**src/rtl/fir_filter_ctrl.sv**
```systemverilog
// fir_filter_ctrl -- single-MAC, time-multiplexed FIR filter controller.
//
// Samples are accepted over a valid/ready handshake (i_ce / o_ready) and
// written into a circular delay line. The block then spends NTAPS cycles
// accumulating tap[k] * delay[newest-k] and one more cycle rounding,
// shifting and saturating into o_result. The tap bank is writable at run
// time, but only while the block is idle.
//
// Optional feature: define FIR_DC_REMOVE_EN to subtract a running DC
// estimate from each sample before it enters the delay line.
//
// Ports:
//   i_clk, i_reset   clock, synchronous active-high reset
//   i_ce, o_ready    sample valid / block can accept a sample
//   i_sample         signed input sample (IW)
//   i_tap_wr/addr/tap  tap bank write port (honoured in IDLE only)
//   o_valid          one-cycle result strobe
//   o_result         signed filtered output (OW), held between strobes
//   o_busy           MAC in progress
//   i_ovf_clr, o_ovf sticky saturation flag and its clear
module fir_filter_ctrl #(
  parameter int IW       = 16,
  parameter int CW       = 16,
  parameter int OW       = 16,
  parameter int NTAPS    = 16,
  parameter int SHIFT    = 15,
  parameter int DC_SHIFT = 6
) (
  input  logic                       i_clk,
  input  logic                       i_reset,
  input  logic                       i_ce,
  output logic                       o_ready,
  input  logic signed [IW-1:0]       i_sample,
  input  logic                       i_tap_wr,
  input  logic [$clog2(NTAPS)-1:0]   i_tap_addr,
  input  logic signed [CW-1:0]       i_tap,
  output logic                       o_valid,
  output logic signed [OW-1:0]       o_result,
  output logic                       o_busy,
  input  logic                       i_ovf_clr,
  output logic                       o_ovf
);

  localparam int AddrW = $clog2(NTAPS);
  localparam int AW    = IW + CW + $clog2(NTAPS);
  // Rounding/shift/compare width: one guard bit over the accumulator and
  // wide enough to hold the output limits.
  localparam int RW    = (AW + 1 > OW + 1) ? AW + 1 : OW + 1;

  localparam logic [AddrW-1:0]      LAST    = AddrW'(NTAPS - 1);
  localparam logic [AddrW-1:0]      NT_MOD  = AddrW'(NTAPS);
  localparam logic signed [CW-1:0]  TAP_ONE = {1'b0, {(CW-1){1'b1}}};
  localparam logic signed [RW-1:0]  RND     = RW'(64'sd1 <<< (SHIFT - 1));
  localparam logic signed [RW-1:0]  OMAX    = RW'((64'sd1 <<< (OW - 1)) - 64'sd1);
  localparam logic signed [RW-1:0]  OMIN    = RW'(-(64'sd1 <<< (OW - 1)));

  if (NTAPS < 2 || SHIFT < 1 || DC_SHIFT < 1) begin : g_bad_param
    $error("fir_filter_ctrl: NTAPS>=2, SHIFT>=1, DC_SHIFT>=1 required");
  end

  typedef enum logic [1:0] {IDLE, MAC, OUT} state_e;

  state_e                  state_q, state_d;
  logic [AddrW-1:0]        wptr_q, wptr_d;
  logic [AddrW-1:0]        newest_q, newest_d;
  logic [AddrW-1:0]        k_q, k_d;
  logic signed [AW-1:0]    acc_q, acc_d;
  logic                    valid_q, valid_d;
  logic signed [OW-1:0]    result_q, result_d;
  logic                    ovf_q, ovf_d;

  logic signed [CW-1:0]    tap_q   [NTAPS];
  logic signed [IW-1:0]    delay_q [NTAPS];

  logic                    accept, tap_we;
  logic signed [IW-1:0]    d_in;
  logic [AddrW-1:0]        idx;
  logic signed [IW+CW-1:0] prod;
  logic signed [RW-1:0]    rnd, shr;
  logic                    sat_hi, sat_lo;
  logic signed [OW-1:0]    sat_val;

  assign accept = (state_q == IDLE) && i_ce;
  assign tap_we = (state_q == IDLE) && i_tap_wr;

  // Delay-line tap index (newest - k) mod NTAPS. The raw difference is taken
  // mod 2^AddrW; adding NTAPS on borrow corrects it for non-power-of-2 depths.
  assign idx  = newest_q - k_q + ((newest_q < k_q) ? NT_MOD : '0);
  assign prod = tap_q[k_q] * delay_q[idx];

  // Round half up, arithmetic shift, clamp to OW.
  always_comb begin
    rnd    = RW'(acc_q) + RND;
    shr    = rnd >>> SHIFT;
    sat_hi = shr > OMAX;
    sat_lo = shr < OMIN;
    if (sat_hi)      sat_val = OW'(OMAX);
    else if (sat_lo) sat_val = OW'(OMIN);
    else             sat_val = shr[OW-1:0];
  end

`ifdef FIR_DC_REMOVE_EN
  // DC tracker: avg_q holds the running mean with DC_SHIFT fraction bits.
  // Adding the integer difference to the fixed-point register is the same
  // as adding (x - avg) >>> DC_SHIFT in integer units.
  localparam int DW = IW + DC_SHIFT;
  logic signed [DW-1:0] avg_q, avg_d;
  logic signed [IW-1:0] avg_int;
  logic signed [IW:0]   diff;

  always_comb begin
    avg_int = avg_q[DW-1:DC_SHIFT];
    diff    = (IW+1)'(i_sample) - (IW+1)'(avg_int);
    if (diff[IW] != diff[IW-1])
      d_in = diff[IW] ? {1'b1, {(IW-1){1'b0}}} : {1'b0, {(IW-1){1'b1}}};
    else
      d_in = diff[IW-1:0];
    avg_d = avg_q + DW'(diff);
  end

  always_ff @(posedge i_clk) begin
    if (i_reset)     avg_q <= '0;
    else if (accept) avg_q <= avg_d;
  end
`else
  assign d_in = i_sample;
`endif

  always_comb begin
    state_d  = state_q;
    wptr_d   = wptr_q;
    newest_d = newest_q;
    k_d      = k_q;
    acc_d    = acc_q;
    valid_d  = 1'b0;
    result_d = result_q;
    ovf_d    = i_ovf_clr ? 1'b0 : ovf_q;
    unique case (state_q)
      IDLE: begin
        if (i_ce) begin
          newest_d = wptr_q;
          wptr_d   = (wptr_q == LAST) ? '0 : wptr_q + 1'b1;
          acc_d    = '0;
          k_d      = '0;
          state_d  = MAC;
        end
      end
      MAC: begin
        acc_d = acc_q + AW'(prod);
        k_d   = k_q + 1'b1;
        if (k_q == LAST) state_d = OUT;
      end
      OUT: begin
        valid_d  = 1'b1;
        result_d = sat_val;
        // A saturation outranks a simultaneous clear.
        if (sat_hi || sat_lo) ovf_d = 1'b1;
        state_d  = IDLE;
      end
      default: state_d = IDLE;
    endcase
  end

  always_ff @(posedge i_clk) begin
    if (i_reset) begin
      state_q  <= IDLE;
      wptr_q   <= '0;
      newest_q <= '0;
      k_q      <= '0;
      acc_q    <= '0;
      valid_q  <= 1'b0;
      result_q <= '0;
      ovf_q    <= 1'b0;
    end else begin
      state_q  <= state_d;
      wptr_q   <= wptr_d;
      newest_q <= newest_d;
      k_q      <= k_d;
      acc_q    <= acc_d;
      valid_q  <= valid_d;
      result_q <= result_d;
      ovf_q    <= ovf_d;
    end
  end

  // Tap bank and delay line. A tap write and a sample accept on the same
  // edge both land here, so the MAC that follows sees the new tap.
  always_ff @(posedge i_clk) begin
    if (i_reset) begin
      for (int i = 0; i < NTAPS; i++) begin
        tap_q[i]   <= (i == 0) ? TAP_ONE : '0;
        delay_q[i] <= '0;
      end
    end else begin
      if (tap_we) tap_q[i_tap_addr] <= i_tap;
      if (accept) delay_q[wptr_q]   <= d_in;
    end
  end

  assign o_ready  = (state_q == IDLE);
  assign o_busy   = (state_q == MAC);
  assign o_valid  = valid_q;
  assign o_result = result_q;
  assign o_ovf    = ovf_q;

endmodule

```
**config.mk**
```make
export PLATFORM = ihp-sg13g2
export DESIGN_NAME = fir_filter_ctrl
export DESIGN_NICKNAME = d
export VERILOG_FILES = /design/src/rtl/fir_filter_ctrl.sv
export SDC_FILE = /design/constraint.sdc
export NUM_CORES = 2
export LEC_CHECK = 0
export ABC_CLOCK_PERIOD_IN_PS = 5500
export BUFFER_PORTS_ARGS = -buffer_cell sg13g2_buf_4
export CAP_MARGIN = 40
export CORE_MARGIN = 17
export CORE_UTILIZATION = 46
export CTS_CLUSTER_DIAMETER = 120
export CTS_CLUSTER_SIZE = 5
export DETAILED_ROUTE_END_ITERATION = 8
export SKIP_LAST_GASP = 1
export SLEW_MARGIN = 20
export SYNTH_ARGS = -nofsm -noshare
export SYNTH_HDL_FRONTEND = slang
export SYNTH_SLANG_ARGS = --single-unit
```
**constraint.sdc**
```tcl
create_clock -name i_clk -period 5.5 [get_ports i_clk]
set_clock_uncertainty 0.15 [all_clocks]
set_input_delay 1.65 -clock i_clk [delete_from_list [all_inputs] [get_ports i_clk]]
set_output_delay 1.65 -clock i_clk [all_outputs]
set_load 0.01 [all_outputs]
```
**ihp-sg13g2_excerpts/config.mk**
```make
# Excerpt of ihp-sg13g2/config.mk
# The design's config.mk overrides what is set with ?=.
export DONT_USE_CELLS += \
sg13g2_lgcp_1 \
sg13g2_sighold \
sg13g2_slgcp_1 \
sg13g2_dfrbp_2
export CORE_MARGIN ?= 17.5
export PLACE_DENSITY ?= 0.65
export MIN_ROUTING_LAYER    ?= Metal2
export MAX_ROUTING_LAYER    ?= Metal5
```
**ihp-sg13g2_excerpts/tech.lef**
```lef
# Excerpt of ihp-sg13g2/lef/sg13g2_tech.lef
LAYER Metal2
  TYPE ROUTING ;
  DIRECTION VERTICAL ;
  PITCH 0.48 ;
  WIDTH 0.20 ;
END Metal2
LAYER Metal3
  TYPE ROUTING ;
  DIRECTION HORIZONTAL ;
  PITCH 0.42 ;
  WIDTH 0.20 ;
END Metal3
LAYER Metal4
  TYPE ROUTING ;
  DIRECTION VERTICAL ;
  PITCH 0.48 ;
  WIDTH 0.20 ;
END Metal4
LAYER Metal5
  TYPE ROUTING ;
  DIRECTION HORIZONTAL ;
  PITCH 0.42 ;
  WIDTH 0.20 ;
END Metal5
# Excerpt of ihp-sg13g2/lef/sg13g2_stdcell.lef
SITE CoreSite
  CLASS CORE ;
  SIZE 0.48 BY 3.78 ;
END CoreSite
```
**ihp-sg13g2_excerpts/setRC.tcl**
```tcl
# Excerpt of ihp-sg13g2/setRC.tcl
# Resistance in kohm and capacitance in pF, per um of wire. Final timing uses extracted values instead.
set_layer_rc -layer Metal2 -resistance 2.53519E-03 -capacitance 1.69121E-04
set_layer_rc -layer Metal3 -resistance 1.54329E-03 -capacitance 1.82832E-04
set_layer_rc -layer Metal4 -resistance 6.31424E-04 -capacitance 1.66454E-04
set_layer_rc -layer Metal5 -resistance 6.84051E-04 -capacitance 8.57431E-05
set_wire_rc -signal -resistance 2.07259E-03 -capacitance 1.73072E-04
set_wire_rc -clock -resistance 2.48603E-03 -capacitance 1.44812E-04
```
**ihp-sg13g2_excerpts/cells.lib**
```liberty
/* Excerpt of the cell library that the flow read, with its values unchanged. It holds, for a
   selection of cell families, the type with the most total area after synthesis. Some cells of the
   worst setup path after synthesis are included. Some of that path's arcs have their delay table,
   in full. Further tables are examples, with their first few index points only. Other cells,
   attributes and tables are omitted. */
/* ihp-sg13g2/lib/sg13g2_stdcell_typ_1p20V_25C.lib */
library (sg13g2_stdcell_typ_1p20V_25C) {
  delay_model : table_lookup;
  capacitive_load_unit (1,pf);
  leakage_power_unit : "1pW";
  time_unit : "1ns";
  voltage_unit : "1V";
  nom_temperature : 25;
  nom_voltage : 1.2;
  operating_conditions (sg13g2_stdcell_typ_1p20V_25C) {
    process : 1;
    temperature : 25;
    voltage : 1.2;
  }
  lu_table_template (TIMING_DELAY_7x7ds1) {
    variable_1 : input_net_transition;
    variable_2 : total_output_net_capacitance;
  }
  power_lut_template (passive_POWER_7x1ds1) {
    variable_1 : input_transition_time;
  }
  cell (sg13g2_dfrbpq_1) {
    area : 48.9888;
    cell_leakage_power : 510.516;
    pin (Q) {
      direction : "output";
      function : "IQ";
    }
    pin (CLK) {
      direction : "input";
      capacitance : 0.00276968;
      rise_capacitance : 0.00296935;
      fall_capacitance : 0.00253673;
      internal_power () {
        rise_power (passive_POWER_7x1ds1) {
          index_1 ("0.0186, 0.0966");
          values ( \
            "0.0110468, 0.0106605" \
          );
        }
      }
    }
    pin (D) {
      direction : "input";
      capacitance : 0.00141962;
      rise_capacitance : 0.00140953;
      fall_capacitance : 0.00142972;
    }
    pin (RESET_B) {
      direction : "input";
      capacitance : 0.00508666;
      rise_capacitance : 0.00509659;
      fall_capacitance : 0.00507838;
    }
    ff (IQ,IQN) {
      clear : "RESET_B'";
      clocked_on : "CLK";
      next_state : "D";
    }
  }
  cell (sg13g2_mux2_1) {
    area : 18.144;
    pin (X) {
      direction : "output";
      function : "(!S*A0)+(S*A1)";
      timing () {
        related_pin : "A1";
        timing_sense : positive_unate;
        timing_type : combinational;
        cell_fall (TIMING_DELAY_7x7ds1) {
          index_1 ("0.0186, 0.0966, 0.174, 0.3294, 0.6408, 1.263, 2.5074");
          index_2 ("0.001, 0.0234, 0.039, 0.0648, 0.108, 0.18, 0.3");
          values ( \
            "0.0969935, 0.171768, 0.209285, 0.267736, 0.364094, 0.52397, 0.790293", \
            "0.128675, 0.204437, 0.242149, 0.300674, 0.397011, 0.557194, 0.823168", \
            "0.152699, 0.230586, 0.268573, 0.327502, 0.423945, 0.58401, 0.850178", \
            "0.188545, 0.271794, 0.310339, 0.370033, 0.467021, 0.627078, 0.893433", \
            "0.239042, 0.332715, 0.372456, 0.432614, 0.529993, 0.690466, 0.957403", \
            "0.306832, 0.41617, 0.459313, 0.521213, 0.618894, 0.779639, 1.04617", \
            "0.400154, 0.532625, 0.581955, 0.649399, 0.748703, 0.910653, 1.17651" \
          );
        }
      }
    }
    pin (A0) {
      direction : "input";
      capacitance : 0.00278055;
      rise_capacitance : 0.00282301;
      fall_capacitance : 0.00273808;
    }
    pin (A1) {
      direction : "input";
      capacitance : 0.00288461;
      rise_capacitance : 0.0029269;
      fall_capacitance : 0.00284232;
    }
    pin (S) {
      direction : "input";
      capacitance : 0.00505031;
      rise_capacitance : 0.00509659;
      fall_capacitance : 0.00500403;
    }
  }
  cell (sg13g2_nand2_1) {
    area : 7.2576;
    cell_leakage_power : 81.2456;
    pin (Y) {
      direction : "output";
      function : "!(A*B)";
    }
    pin (A) {
      direction : "input";
      capacitance : 0.00288593;
      rise_capacitance : 0.00292764;
      fall_capacitance : 0.00284422;
    }
    pin (B) {
      direction : "input";
      capacitance : 0.00297812;
      rise_capacitance : 0.00309603;
      fall_capacitance : 0.0028602;
    }
  }
  cell (sg13g2_o21ai_1) {
    area : 9.072;
    cell_leakage_power : 126.64;
    pin (Y) {
      direction : "output";
      function : "!((A1+A2)*B1)";
      timing () {
        related_pin : "A2";
        timing_sense : negative_unate;
        timing_type : combinational;
        cell_rise (TIMING_DELAY_7x7ds1) {
          index_1 ("0.0186, 0.0966, 0.174, 0.3294, 0.6408, 1.263, 2.5074");
          index_2 ("0.001, 0.0234, 0.039, 0.0648, 0.108, 0.18, 0.3");
          values ( \
            "0.0584838, 0.216364, 0.323736, 0.501108, 0.797254, 1.29094, 2.11355", \
            "0.0878974, 0.251992, 0.359716, 0.537206, 0.834034, 1.32767, 2.1505", \
            "0.108542, 0.286795, 0.394957, 0.572486, 0.869307, 1.3633, 2.186", \
            "0.138326, 0.351492, 0.466028, 0.646014, 0.942668, 1.43697, 2.25916", \
            "0.182284, 0.454787, 0.590403, 0.787454, 1.09313, 1.58775, 2.4096", \
            "0.246029, 0.602823, 0.773941, 1.01491, 1.36082, 1.8818, 2.7062", \
            "0.341258, 0.812032, 1.03885, 1.34698, 1.78162, 2.39048, 3.28783" \
          );
        }
      }
    }
    pin (A1) {
      direction : "input";
      capacitance : 0.00337155;
      rise_capacitance : 0.00346418;
      fall_capacitance : 0.00327892;
    }
    pin (A2) {
      direction : "input";
      capacitance : 0.0033406;
      rise_capacitance : 0.00352754;
      fall_capacitance : 0.00315366;
    }
    pin (B1) {
      direction : "input";
      capacitance : 0.00320963;
      rise_capacitance : 0.00329962;
      fall_capacitance : 0.00311964;
    }
  }
}
```
The excerpt's cells in the synthesized netlist
Instances and area: dfrbpq_1 (count 584, area of all instances 28609.5 um^2); nand2_1 (count 1274, area of all instances 9246.2 um^2); o21ai_1 (count 773, area of all instances 7012.7 um^2); mux2_1 (count 208, area of all instances 3774.0 um^2); types not in the excerpt (36) (count 3782, area of all instances 43348.4 um^2); all cells (count 6621, area of all instances 91990.6 um^2).

Cell delays on the worst setup path before layout
No wires, ideal clock.

Path type: register -> register. Launch clock arrival: 0.0000 ns.

Arcs: dfrbpq_1 (timing arc CLK->Q, edges rise->fall, input transition 0.0000 ns, load capacitance 0.0084 pF, cell delay 0.1635 ns, output arrival 0.1635 ns); buf_8 (timing arc A->X, edges fall->fall, input transition 0.0358 ns, load capacitance 0.0160 pF, cell delay 0.0765 ns, output arrival 0.2400 ns); nor2b_2 (timing arc B_N->Y, edges fall->fall, input transition 0.0222 ns, load capacitance 0.0084 pF, cell delay 0.0814 ns, output arrival 0.3214 ns); buf_8 (timing arc A->X, edges fall->fall, input transition 0.0310 ns, load capacitance 0.0250 pF, cell delay 0.0774 ns, output arrival 0.3988 ns); buf_16 (timing arc A->X, edges fall->fall, input transition 0.0253 ns, load capacitance 0.0314 pF, cell delay 0.0718 ns, output arrival 0.4706 ns); o21ai_1 (timing arc A1->Y, edges fall->rise, input transition 0.0221 ns, load capacitance 0.0115 pF, cell delay 0.1415 ns, output arrival 0.6121 ns); xnor2_1 (timing arc A->Y, edges rise->rise, input transition 0.1489 ns, load capacitance 0.0087 pF, cell delay 0.1430 ns, output arrival 0.7551 ns); buf_8 (timing arc A->X, edges rise->rise, input transition 0.1120 ns, load capacitance 0.0460 pF, cell delay 0.1166 ns, output arrival 0.8716 ns); buf_8 (timing arc A->X, edges rise->rise, input transition 0.0399 ns, load capacitance 0.0514 pF, cell delay 0.0860 ns, output arrival 0.9577 ns); mux2_1 (timing arc S->X, edges rise->fall, input transition 0.0396 ns, load capacitance 0.0058 pF, cell delay 0.1617 ns, output arrival 1.1194 ns); mux2_1 (timing arc A1->X, edges fall->fall, input transition 0.0435 ns, load capacitance 0.0026 pF, cell delay 0.1124 ns, output arrival 1.2318 ns); buf_2 (timing arc A->X, edges fall->fall, input transition 0.0346 ns, load capacitance 0.0168 pF, cell delay 0.0898 ns, output arrival 1.3216 ns); [... 22 more ...]; a21oi_2 (timing arc A1->Y, edges fall->rise, input transition 0.0592 ns, load capacitance 0.0035 pF, cell delay 0.0632 ns, output arrival 3.7301 ns); o21ai_1 (timing arc A2->Y, edges rise->fall, input transition 0.0488 ns, load capacitance 0.0118 pF, cell delay 0.0958 ns, output arrival 3.8258 ns); o21ai_1 (timing arc A2->Y, edges fall->rise, input transition 0.0938 ns, load capacitance 0.0154 pF, cell delay 0.1918 ns, output arrival 4.0177 ns); a21oi_2 (timing arc A2->Y, edges rise->fall, input transition 0.1893 ns, load capacitance 0.0032 pF, cell delay 0.0949 ns, output arrival 4.1126 ns); o21ai_1 (timing arc A2->Y, edges fall->rise, input transition 0.0496 ns, load capacitance 0.0035 pF, cell delay 0.0878 ns, output arrival 4.2004 ns); o21ai_1 (timing arc A1->Y, edges rise->fall, input transition 0.0818 ns, load capacitance 0.0084 pF, cell delay 0.1019 ns, output arrival 4.3023 ns); o21ai_1 (timing arc A2->Y, edges fall->rise, input transition 0.0736 ns, load capacitance 0.0062 pF, cell delay 0.1167 ns, output arrival 4.4190 ns); a21oi_2 (timing arc A2->Y, edges rise->fall, input transition 0.1034 ns, load capacitance 0.0087 pF, cell delay 0.0885 ns, output arrival 4.5075 ns); o21ai_1 (timing arc A2->Y, edges fall->rise, input transition 0.0534 ns, load capacitance 0.0062 pF, cell delay 0.1087 ns, output arrival 4.6162 ns); a21oi_2 (timing arc A2->Y, edges rise->fall, input transition 0.1010 ns, load capacitance 0.0051 pF, cell delay 0.0793 ns, output arrival 4.6954 ns); xnor2_1 (timing arc B->Y, edges fall->fall, input transition 0.0434 ns, load capacitance 0.0032 pF, cell delay 0.0910 ns, output arrival 4.7864 ns); o21ai_1 (timing arc A2->Y, edges fall->rise, input transition 0.0456 ns, load capacitance 0.0014 pF, cell delay 0.0716 ns, output arrival 4.8580 ns).

Arrival time: 4.8580 ns. Required time: 5.2217 ns. Path slack: 0.3637 ns.

==> flow_summary_export.csv <==
group,metric,value,unit
floorplanning,start_util,0.4655,
layout,stdcell_count,8634,
floorplanning,rows,117,
outcome,violations,"fanout limit, setup timing",
cts,clock_path_buffers,4,
logic_synthesis,ys_types,40,
cts,cts_made_buffers,167,
global_route,grt_max_degree,17,
route,route.metal4.wl,14.66,mm
logic_synthesis,synthCells,6621,
route,drtAntennaViolNets,0,
run,max_cap_violations,0,
critical_path,crit_buf_inv,10,
critical_path,crit_type,"flip-flop to flip-flop",
sta,relSlewSlack,0.5349,
sta,final_max_slew_viol_count,0,
critical_path,rr_worst_depth,43,
route,drt_iter0_drc,3451,
global_route,track_usage,0.1240,
power,leakagePower,5879,nW
sta,min_period,5951,ps
placed_design,dp.cells,8219,
sta,final-hold-violation-count,0,
route,avgRoutedWirePerCell,26.44,um
logic_synthesis,synth_area_per_cell,13.89,um2
worst_hold_path,hp-class,"flip-flop to flip-flop",
cts,clock_latency,420,ps
layout,drive_above_1_share,0.09243,
cts,cts.sinks,584,
critical_path,slowest_delay,290,ps
logic_synthesis,synthSimpleGateAreaFrac,0.2398,
floorplanning,core_area,0.1976,mm2
layout,antenna_cells,0,
critical_path,path_max_fanout,6,
floorplanning,die_y,481.2,um
sta,final.setup.worst_slack,-450.6,ps
logic_synthesis,synth_mux_area_frac,0.1036,
route,drc,0,
floorplanning,die-width,481.2,um
logic_synthesis,synth_comb_area_leader,"simple AND/OR/NAND/NOR gates",
floorplanning,nWellTaps,0,
critical_path,end_kind,"flip-flop",
critical_path,crit_required,5620,ps
logic_synthesis,syn_area,0.09200,mm2
layout,fin_util,0.5825,
logic_synthesis,yosysTopAreaCell,"dfrbpq_1",
route,num_vias,52430,
logic_synthesis,synth_top_area_share,0.3110,
sta,fmax,0.1681,GHz
layout,num-fill-cells,10700,
logic_synthesis,netlist_top_cells_area,"dfrbpq_1, nand2_1, o21ai_1",
critical_path,cp.depth,43,
layout,area.growth.synth_to_final,25.14,%
outcome,status,"finished, violations left",
critical_path,arrival,6070,ps
logic_synthesis,synth_ff_type,"dfrbpq_1",
critical_path,crit_path_frequent_cell,"o21ai_1",
cts,clock-root-buffer,"buf_16",
route,drt_wl_total,228.3,mm
route,first_pass_iters,5,
layout,fin_nets,8664,
sta,grt_setup_unrepaired,"yes",
route,routed_via_density,6.073,
floorplanning,die_area,0.2316,mm2
logic_synthesis,synth_xor_area_frac,0.08947,
global_route,antenna_found_initial,0,
global_route,grt_pass1_vias,50010,
global_route,grt-ovfl-total,0,
worst_hold_path,hold_depth,2,
floorplanning,io_pins,61,
route,wl_metal3,98.05,mm
layout,seq_area,0.02862,mm2
logic_synthesis,synth-seq-area-share,0.3110,
logic_synthesis,yosys_warnings,1,
cts,cts_tree,"built",
cts,clkSlewWorstSetupHoldPaths,20,ps
sta,setup_viol,7,
logic_synthesis,synth-compound-area-share,0.1594,
global_route,grt_pass1_wl,345.7,mm
sta,finalCritPeriodShare,1.082,
sta,drv_fanout,1,
sta,max_slew.worst_pin.slew,1166,ps
power,power_density,185.3,mW/mm2
route,wl_metal2,115.5,mm
placed_design,dp_hpwl,178.7,mm
critical_path,critPathSlowestCell,"nand4_1",
power,peakVddDrop,14.59,mV
cts,htreeDepth,5,
logic_synthesis,ys_ff_latch,584,
placed_design,routabilityCongestion,0.5191,
layout,multiInputGateArea,0.05498,mm2
placed_design,portBuffers,60,
critical_path,cpLargestDelayFamily,"compound AO/OA/AOI/OAI gates",
critical_path,cp-start-kind,"flip-flop",
## cell usage in the layout, fill, tap and decap left out, drive strengths merged
| cell | netlist | routed |
|---|---|---|
| a21o | 147 | 147 |
| a21oi | 345 | 345 |
| a221oi | 80 | 80 |
| a22oi | 130 | 130 |
| and2 | 139 | 139 |
| and3 | 62 | 62 |
| and4 | 26 | 26 |
| buf | 853 | 2280 |
| dfrbpq | 584 | 584 |
| inv | 131 | 134 |
| mux2 | 208 | 208 |
| mux4 | 151 | 151 |
| nand2 | 1277 | 1277 |
| nand2b | 69 | 69 |
| nand3 | 222 | 222 |
| nand3b | 19 | 19 |
| nand4 | 71 | 71 |
| nor2 | 335 | 335 |
| nor2b | 160 | 160 |
| nor3 | 116 | 116 |
| nor4 | 42 | 42 |
| o21ai | 773 | 773 |
| or2 | 62 | 62 |
| or3 | 46 | 46 |
| or4 | 5 | 5 |
| tiehi | 1 | 584 |
| xnor2 | 419 | 419 |
| xor2 | 148 | 148 |
## flip-flops by register name (all words and copies together) (netlist names), named ones only
register,flops
acc_q,36
delay_q,256
k_q,4
newest_q,4
o_ovf,1
o_result,16
o_valid,1
state_q,2
tap_q,256
wptr_q,4
## through the flow
step	hold WS (ps)	power [mW]	worst slack, ps	TNS, ps	cell area [um2]
2_1_floorplan	121.8	11.31	363.7	0	96230
3_3_place_gp	130.8	13.53	-422.1	-2079	104300
3_5_place_dp	134.5	13.71	-554.7	-3006	104300
4_1_cts	141.5	21.05	-202.6	-1340	114300
5_1_grt	150.9	22.44	-895.5	-5871	115100
6_report	139.0	21.33	-450.6	-2185	115100
## per-layer routing
metal / part of all wire / track usage
Metal5: 0.00062 / 0.00004386
Metal2: 0.51 / 0.3057
Metal3: 0.43 / 0.1943
Metal4: 0.064 / 0.006904
## worst min-delay path, stage by stage, from the launching register on
cell,delay [ps]
dfrbpq_1,170
nand2_1,40
o21ai_1,50
## area by class of cell
class                      instances  share of cell area
timing repair buffer            2103              0.1609
clock buffer                     177             0.06974
sequential                       584              0.2486
multi-input combinational       5052              0.4775
inverter                         131            0.006210
tie                              584             0.03682
clock inverter                     3           0.0001891
## worst paths after layout
path	from	to	slack [ps]
worst min-delay path	delay_q[9][13]$_SDFFCE_PN0P_	delay_q[9][13]$_SDFFCE_PN0P_	140
worst min register to register	delay_q[9][13]$_SDFFCE_PN0P_	delay_q[9][13]$_SDFFCE_PN0P_	140
worst max register to register	k_q[1]$_SDFFE_PP0P_	acc_q[34]$_SDFFE_PP0P_	-450
worst max-delay path	k_q[1]$_SDFFE_PP0P_	acc_q[34]$_SDFFE_PP0P_	-450
## cell families (layout without fill, tap and decap cells)
logic type | Yosys count | in the layout
simple gates | 2651 | 2651
compound gates | 1475 | 1475
buf+inv | 984 | 2414
flops | 584 | 584
xor+xnor | 567 | 567
mux | 359 | 359
other cells | 1 | 584
## synthesized netlist by cell type, types with 139 or more instances
cell type     n
mux4_1      151
nand2_1    1274
buf_1       577
nor2b_1     157
buf_2       149
xnor2_1     419
dfrbpq_1    584
o21ai_1     773
nor2_1      332
mux2_1      208
xor2_1      148
nand3_1     222
a21o_1      147
and2_1      139
a21oi_1     330
## repair_timing
action	in CTS	in global routing
endpoints found under the hold margin	0	0
hold buffers	0	0
cloned	0	0
gates resized for setup	130	85
setup buffers	179	98
pin swaps	167	183
setup endpoints to repair	7	20
## report_power, final
group,internal (mW),switching [mW]
Sequential,5.87,0.0589
Combinational,4.22,4.70
Clock,4.67,1.80
No activity file was read; power rests on OpenSTA's default activity.
